`config.mk`:
```
export PLATFORM = asap7
export DESIGN_NAME = stack_arbiter
export DESIGN_NICKNAME = d
export VERILOG_FILES = /design/src/rtl/stack_arbiter.sv
export SDC_FILE = /design/constraint.sdc
export NUM_CORES = 1
export LEC_CHECK = 0
export BUFFER_PORTS_ARGS = -buffer_cell BUFx4_ASAP7_75t_R
export CORE_MARGIN = 1.2
export CORE_UTILIZATION = 51
export CORNER = WC
export CTS_BUF_LIST = BUFx4_ASAP7_75t_R BUFx8_ASAP7_75t_R
export CTS_CLUSTER_DIAMETER = 15
export DETAILED_ROUTE_END_ITERATION = 7
export MAX_ROUTING_LAYER = M5
export PLACE_DENSITY = 0.85
export SLEW_MARGIN = 20
export SYNTH_ARGS = -nofsm -noshare
export SYNTH_HDL_FRONTEND = slang
export SYNTH_SLANG_ARGS = --single-unit
```
`constraint.sdc`:
```
# times in ps, capacitances in fF
create_clock -name clk_i -period 510 [get_ports clk_i]
set_clock_uncertainty 15 [all_clocks]
set_input_delay 102 -clock clk_i [delete_from_list [all_inputs] [get_ports clk_i]]
set_output_delay 102 -clock clk_i [all_outputs]
set_load 0.5 [all_outputs]
```
`src/rtl/stack_arbiter.sv`:
```
// -----------------------------------------------------------------------------
// stack_arbiter
//
// Round-robin arbiter that shares one LIFO stack between NREQ requesters.
// Each requester hands over a push or pop through a valid/ready handshake;
// the arbiter runs one stack operation at a time and answers the originating
// requester with a one-cycle, one-hot response carrying pop data, the echoed
// push data, or an error flag (pop while empty / push while full).
//
// Ports
//   clk_i          clock, rising edge
//   rst_i          asynchronous reset, active-high
//   req_valid_i    [NREQ]        request valid, held until accepted
//   req_op_i       [NREQ]        1 = push, 0 = pop
//   req_data_i     [NREQ*WIDTH]  push data, requester i at [i*WIDTH +: WIDTH]
//   req_ready_o    [NREQ]        one-hot accept (combinational, IDLE only)
//   rsp_valid_o    [NREQ]        one-hot response strobe
//   rsp_data_o     [WIDTH]       pop data / echoed push data / 0 on error
//   rsp_err_o                    error qualifier for rsp_valid_o
//   stk_push_o, stk_pop_o        stack strobes (EXEC only, never together)
//   stk_data_in_o  [WIDTH]       data to stack (latched request data)
//   stk_data_out_i [WIDTH]       registered stack read data
//   stk_full_i, stk_empty_i      stack flags, sampled in EXEC
// -----------------------------------------------------------------------------
module stack_arbiter #(
    parameter int NREQ  = 4,
    parameter int WIDTH = 8
) (
    input  logic                  clk_i,
    input  logic                  rst_i,
    input  logic [NREQ-1:0]       req_valid_i,
    input  logic [NREQ-1:0]       req_op_i,
    input  logic [NREQ*WIDTH-1:0] req_data_i,
    output logic [NREQ-1:0]       req_ready_o,
    output logic [NREQ-1:0]       rsp_valid_o,
    output logic [WIDTH-1:0]      rsp_data_o,
    output logic                  rsp_err_o,
    output logic                  stk_push_o,
    output logic                  stk_pop_o,
    output logic [WIDTH-1:0]      stk_data_in_o,
    input  logic [WIDTH-1:0]      stk_data_out_i,
    input  logic                  stk_full_i,
    input  logic                  stk_empty_i
);

    localparam int IDX_W = (NREQ > 1) ? $clog2(NREQ) : 1;

    typedef enum logic [1:0] {
        IDLE = 2'd0,
        EXEC = 2'd1,
        WAIT = 2'd2,
        RESP = 2'd3
    } state_t;

    state_t           state_q,    state_d;
    logic [IDX_W-1:0] last_q,     last_d;
    logic [IDX_W-1:0] idx_q,      idx_d;
    logic             op_q,       op_d;
    logic [WIDTH-1:0] dat_q,      dat_d;
    logic [WIDTH-1:0] rsp_data_q, rsp_data_d;
    logic             rsp_err_q,  rsp_err_d;

    logic             gnt_found;
    logic [IDX_W-1:0] gnt_idx;
    int               cand;

    // Round-robin search: start just after the last grant and wrap, so the
    // requester served most recently is looked at last.
    always_comb begin
        gnt_found = 1'b0;
        gnt_idx   = '0;
        cand      = 0;
        for (int k = 1; k <= NREQ; k++) begin
            cand = int'(last_q) + k;
            if (cand >= NREQ) begin
                cand = cand - NREQ;
            end
            if (!gnt_found && req_valid_i[IDX_W'(cand)]) begin
                gnt_found = 1'b1;
                gnt_idx   = IDX_W'(cand);
            end
        end
    end

    always_ff @(posedge clk_i or posedge rst_i) begin
        if (rst_i) begin
            state_q    <= IDLE;
            last_q     <= IDX_W'(NREQ - 1);
            idx_q      <= '0;
            op_q       <= 1'b0;
            dat_q      <= '0;
            rsp_data_q <= '0;
            rsp_err_q  <= 1'b0;
        end else begin
            state_q    <= state_d;
            last_q     <= last_d;
            idx_q      <= idx_d;
            op_q       <= op_d;
            dat_q      <= dat_d;
            rsp_data_q <= rsp_data_d;
            rsp_err_q  <= rsp_err_d;
        end
    end

    always_comb begin
        state_d     = state_q;
        last_d      = last_q;
        idx_d       = idx_q;
        op_d        = op_q;
        dat_d       = dat_q;
        rsp_data_d  = rsp_data_q;
        rsp_err_d   = rsp_err_q;
        req_ready_o = '0;
        rsp_valid_o = '0;
        stk_push_o  = 1'b0;
        stk_pop_o   = 1'b0;
        // The latched request data is presented for the whole transaction,
        // not only during the push strobe.
        stk_data_in_o = (state_q == IDLE) ? '0 : dat_q;

        unique case (state_q)
            IDLE: begin
                // A grant only exists for a valid requester, so showing ready
                // is the same as accepting on this edge.
                if (gnt_found) begin
                    req_ready_o = NREQ'(1) << gnt_idx;
                    idx_d       = gnt_idx;
                    op_d        = req_op_i[gnt_idx];
                    dat_d       = req_data_i[gnt_idx*WIDTH +: WIDTH];
                    last_d      = gnt_idx;
                    state_d     = EXEC;
                end
            end
            EXEC: begin
                if (op_q) begin
                    if (!stk_full_i) begin
                        stk_push_o = 1'b1;
                        rsp_data_d = dat_q;
                        rsp_err_d  = 1'b0;
                    end else begin
                        rsp_data_d = '0;
                        rsp_err_d  = 1'b1;
                    end
                    state_d = RESP;
                end else if (!stk_empty_i) begin
                    stk_pop_o = 1'b1;
                    state_d   = WAIT;
                end else begin
                    rsp_data_d = '0;
                    rsp_err_d  = 1'b1;
                    state_d    = RESP;
                end
            end
            WAIT: begin
                // Stack output register was loaded by the pop edge.
                rsp_data_d = stk_data_out_i;
                rsp_err_d  = 1'b0;
                state_d    = RESP;
            end
            RESP: begin
                rsp_valid_o = NREQ'(1) << idx_q;
                state_d     = IDLE;
            end
            default: begin
                state_d = IDLE;
            end
        endcase
    end

    assign rsp_data_o = rsp_data_q;
    assign rsp_err_o  = rsp_err_q;

endmodule

```
==> impl_metrics.csv, run 1 <==
group,metric,value,unit
timing,setup_viol,4,
routing,m3WireLength,238,um
logic_synthesis,async_reset_ff_share,100.0,%
routing,wl_per_cell,1.557,um
routing,wl,537,um
logic_synthesis,ys_seq_area_share,37.10,%
logic_synthesis,synth_cells,192,
global_route,grt_pass1_wl,881,um
logic_synthesis,ys_warn_count,1,
routing,m2Wirelength,201,um
outcome,violations,"negative setup slack",
floorplan,core,46.29,sq um
clocking,cts_buffers,3,
floorplan,die_h,9.334,um
clocking,numClockSinks,24,
floorplan,ios,79,
clocking,clk_latency,75,ps
floorplan,rows,25,
timing,period_share,107.2,%
global_route,grt_overflow,0,
logic_synthesis,synth_most_common_cell,"INVx1",
power,p_leak,392.8,nW
power,power.density,9365,nW/um^2
setup_path,r2r_start,"last_q[1]",
logic_synthesis,syn_area,24.52,sq um
clocking,path_clk_slew,35,ps
flow_run,maxCapViolations,0,
timing,fin_ws,-36.94,ps
clocking,cts_buffer_depth,2,
logic_synthesis,synth_cell_types,24,
timing,slew_headroom,44.49,%
placement,place_congestion,0.5898,
routing,num_vias,2114,
timing,clock.fmax,1828,MHz
floorplan,fp.dieW,9.334,um
power,vdd_drop_max,2013,uV
timing,maxSlewViolCount,0,
timing,hold_viol_final,0,
setup_path,arrival,430,ps
cells_and_area,area_growth,43.40,%
setup_path,crit_slowest_cell,"DFFASRHQNx1",
setup_path,slowest_delay,127,ps
timing,rsz0062_at_grt,"yes",
cells_and_area,seqCellArea,9.098,sq um
clocking,cts_tree,"done",
timing,holdWs,61.08,ps
routing,dr.first_iter.drc_count,55,
global_route,grt_max_degree,19,
routing,post-route-drc-count,0,
logic_synthesis,ys.flop_type,"DFFASRHQNx1",
setup_path,crit_start,"last_q[1]",
timing,tightestPinTransition,177.6,ps
clocking,ctsHoldBuffers,0,
setup_path,cp_data_required_time,393,ps
global_route,first_global_vias,2028,
setup_path,crit_path_end_kind,"primary output",
logic_synthesis,syn_avg_cell_area,0.1277,sq um
logic_synthesis,yosys-top-cells-count,"INVx1 (31), DFFASRHQNx1 (24), AO21x1 (20), OA211x2 (20), AO221x1 (18)",
routing,m4WireLength,60,um
clocking,htree_num_levels,1,
cells_and_area,fillers,269,
clocking,root_buffer,"BUFx4",
cells_and_area,finalNetCount,349,
placement,io_buffers,78,
timing,finalSetupTns,-104.3,ps
global_route,track_usage,9.979,%
logic_synthesis,synth-seq-cells,24,
floorplan,die_area,87.12,sq um
setup_path,critPathKind,"register to primary output",
outcome,status,"finished with violations",
routing,viasPerCell,6.128,
timing,period_minus_slack,546.9,ps
routing,ant_nets,0,
setup_path,crit_chain,"AND2x2, AO21x1, AO221x1, BUFx3, NOR2x1, BUFx4f",
cells_and_area,drive_gt1_share,49.15,%
setup_path,startpoint_type,"register",
cells_and_area,multi_input_area,12.82,sq um
setup_path,critPathMaxFanout,5,
logic_synthesis,yosys.area.top_type,"DFFASRHQNx1",
logic_synthesis,synth_top_area_share,37.10,%
logic_synthesis,synthTopCellsByArea,"DFFASRHQNx1 (37%), AO221x1 (11%), OA211x2 (9.5%)",
hold_path,hp-class,"primary input to asynchronous set/reset pin",
floorplan,start_util,52.98,%
placement,dp_hpwl,454.9,um
routing,firstDrtPassIters,4,
cells_and_area,antenna_cells,0,
routing,top_layer_used,"M5",
[through the flow]
step           std cells  utilization [%]  cell area (sq um)  setup WS, ps  total power [mW]
6_report             345            75.97              35.17        -36.94            0.3293
5_1_grt              345            75.97              35.17        -47.84            0.3438
4_1_cts              345            75.94              35.15        -31.51            0.3301
3_5_place_dp         339            74.58              34.53         19.36            0.3071
3_3_place_gp         339            74.58              34.53         24.28            0.3046
2_1_floorplan        215                -              25.53         31.25            0.2547
[flip-flops by register name, summed over array words and instances, names as in the netlist]
signal,flops
idx_q,2
op_q,1
last_q,2
rsp_data_o,8
rsp_err_o,1
state_q,2
dat_q,8
[report_power, final]
group	internal, mW	total, mW	switching [mW]
sequential	0.0773	0.0911	0.0137
clock	0.00837	0.0201	0.0117
combinational	0.128	0.218	0.0900
[cell usage in the layout, fill, tap and decap left out]
cell         instances
DFFASRHQNx1         24
OR4x1                2
OA31x2               1
INVx1               31
BUFx3                2
BUFx4               77
BUFx4f               3
AO21x1              20
AO22x1               1
OA21x2               9
AOI21x1              2
BUFx2               11
OR2x2                3
AND2x2              16
NOR2x1              12
OA211x2             20
XNOR2x2              1
OAI21x1              4
NAND2x1              3
OR3x1                1
BUFx6f               1
AO221x1             18
AND4x1               1
AND3x1               7
TIEHIx1             24
INVx2                1
[worst max-delay path: cells and delay by family (launching register included)]
family,cells,cell delay (ps)
and+or+nand+nor,2,68
buffers and inverters,2,66
DFF,1,127
AOI/OAI and AO/OA,2,93
[layout make-up]
class,count,share of cell area [%]
multi-input combinational,121,36.44
tie,24,2.985
clock buffer,3,0.8706
timing repair buffer,91,25.66
inverter,32,4.022
sequential,24,25.87
tap,50,4.146
[cells by family after synthesis]
group           share of synthesized area [%]
compound gates                          35.37
flops                                   37.10
other cells                            0.1784
buf+inv                                 10.46
simple gates                            16.23
xor+xnor                               0.6540
[worst paths after layout]
kind / endpoint / slack (ps) / cells after the start
worst min register to register: idx_q[1] / 85 / 1
worst min-delay path: rsp_data_o[6] / 61 / 2
worst max-delay path: req_ready_o[2] / -37 / 6
worst max register to register: dat_q[7] / 65 / 6
max in group asynchronous: state_q[1] / 285 / 3
min in group clk_i: rsp_data_o[4] / 80 / 3
[routing by layer]
layer | up-vias | GRT usage (%)
M1 | 858 | -
M2 | 1078 | 16.10
M3 | 141 | 14.46
M4 | 37 | 3.497
M5 | 0 | 3.639
M6 | 0 | -
M7 | - | -
[timing repair]
action,4_1_cts,5_1_grt
resized for setup,5,1
setup endpoints to repair,4,4
pin swaps,4,1
setup buffers,3,0
(Power assumes the default switching activity.)
==> run 2, diff against run 1 <==
- MAX_ROUTING_LAYER: M5 -> default
==> impl_metrics.csv, run 2 (same netlist as run 1, synthesis figures left out) <==
group,metric,value,unit
outcome,status,"finished with violations",
outcome,violations,"negative setup slack",
placement,place_ws,20.15,ps
timing,maxSlewViolCount,0,
floorplan,core,46.29,sq um
flow_run,maxCapViolations,0,
setup_path,crit_chain,"AND2x2, AO21x1, AO221x1, BUFx3, NOR2x1, BUFx4f",
setup_path,r2r_setup_slack,61,ps
clocking,cts_buffer_depth,2,
floorplan,rows,25,
power,power.density,9378,nW/um^2
timing,holdWs,63.25,ps
placement,io_buffers,78,
cells_and_area,fillers,256,
cells_and_area,finalNetCount,350,
setup_path,startpoint_type,"register",
setup_path,ff2ff_path_depth,6,
timing,tightestPinTransition,183.5,ps
cells_and_area,mostFrequentLayoutCell,"BUFx4",
placement,post_dp_cell_area,34.53,sq um
timing,setup_viol,4,
clocking,cts_tree,"done",
clocking,htree_num_levels,1,
setup_path,crit_path_end_kind,"primary output",
setup_path,slowest_delay,130,ps
timing,period_minus_slack,548.8,ps
clocking,clk_latency,74,ps
clocking,root_buffer,"BUFx4",
power,p_leak,393.2,nW
floorplan,die_area,87.12,sq um
timing,rsz0062_at_grt,"yes",
cells_and_area,drive_gt1_share,49.32,%
routing,post-route-drc-count,0,
routing,firstDrtPassIters,4,
power,power,0.3303,mW
power,vdd_drop_max,2315,uV
routing,num_vias,2100,
setup_path,crit_buf_inv,2,
clocking,path_clk_slew,35,ps
placement,place_congestion,0.5267,
clocking,cts_buffers,3,
setup_path,crit_slowest_cell,"DFFASRHQNx1",
setup_path,critPathMaxFanout,6,
setup_path,r2r_end,"dat_q[1]",
routing,wl_per_cell,1.543,um
setup_path,arrival,432,ps
setup_path,cp_data_required_time,393,ps
hold_path,hp-class,"primary input to asynchronous set/reset pin",
routing,wl,534,um
setup_path,critPathKind,"register to primary output",
cells_and_area,area_growth,43.64,%
global_route,grt_overflow,0,
setup_path,critPathTopFamily,"flip-flops",
placement,placed_cells_incl_taps,339,
routing,viasPerCell,6.069,
floorplan,ios,79,
floorplan,die_h,9.334,um
timing,fin_ws,-38.81,ps
clocking,numClockSinks,24,
cells_and_area,instances_no_fill,346,
global_route,grt_max_degree,19,
global_route,first_global_vias,2047,
timing,clock.fmax,1822,MHz
placement,dp_hpwl,466.4,um
routing,ant_nets,0,
cells_and_area,antenna_cells,0,
cells_and_area,layout_common_cells,"BUFx4 (77), INVx1 (31), DFFASRHQNx1 (24), TIEHIx1 (24)",
global_route,grt_pass1_wl,886,um
routing,dr.first_iter.drc_count,40,
timing,period_share,107.6,%
timing,slew_headroom,42.65,%
cells_and_area,stdcell_area,35.23,sq um
setup_path,r2r_start,"last_q[1]",
floorplan,fp.dieW,9.334,um
floorplan,start_util,52.98,%
timing,hold_viol_final,0,
global_route,track_usage,7.714,%
[run 2: cell types whose count changed in the layout (fill, tap and decap cells not counted)]
cell and delta:
BUFx2 +2, BUFx3 -1
[run 2: per-layer routing]
layer	share of wire, %	up-vias	wire length [um]	track usage (%)
M7	0	-	0	0
M4	15	34	78	4.476
M1	-	860	-	-
M5	6.4	0	34	3.202
M3	45	157	241	14.96
M6	0	0	0	0
M2	34	1049	179	15.25
[run 2: worst max path at each step]
| stage | startpoint | cells past startpoint | slack [ps] | end |
|---|---|---|---|---|
| after floorplan | last_q[1] | 6 | 31 | req_ready_o[0] |
| final | last_q[1] | 6 | -39 | req_ready_o[2] |
| after detailed placement | req_valid_i[3] | 7 | 20 | req_ready_o[2] |
| after global placement | req_valid_i[3] | 7 | 24 | req_ready_o[2] |
| after CTS | last_q[1] | 6 | -37 | req_ready_o[2] |
| after global routing | last_q[1] | 6 | -50 | req_ready_o[2] |
[run 2: final cells by class]
| type | count | area (sq um) | share of cell area (%) |
|---|---|---|---|
| Timing Repair Buffer | 92 | 9.083 | 25.79 |
| Tap cell | 50 | 1.458 | 4.139 |
| Tie cell | 24 | 1.050 | 2.980 |
| Multi-Input combinational cell | 121 | 12.82 | 36.38 |
| Inverter | 32 | 1.414 | 4.015 |
| Sequential cell | 24 | 9.098 | 25.83 |
| Clock buffer | 3 | 0.3062 | 0.8692 |
[run 2: repair_timing]
item                       4_1_cts  5_1_grt
setup buffers                    3        1
setup endpoints to repair        4        4
resized for setup                5        0
hold endpoints to repair         0        0
pin swaps                        4        0
hold buffers                     0        0
[run 2: through the flow]
stage	setup TNS (ps)	util, %
after floorplan	0	-
after CTS	-108.6	75.94
final	-115.8	76.09
after global routing	-157.2	76.09
after detailed placement	0	74.58
after global placement	0	74.58
[run 2: power breakdown]
| group | leakage (nW) | switching, mW | internal [mW] |
|---|---|---|---|
| registers | 56.6 | 0.0139 | 0.0773 |
| clock network | 4.95 | 0.0117 | 0.00837 |
| logic | 332 | 0.0904 | 0.128 |
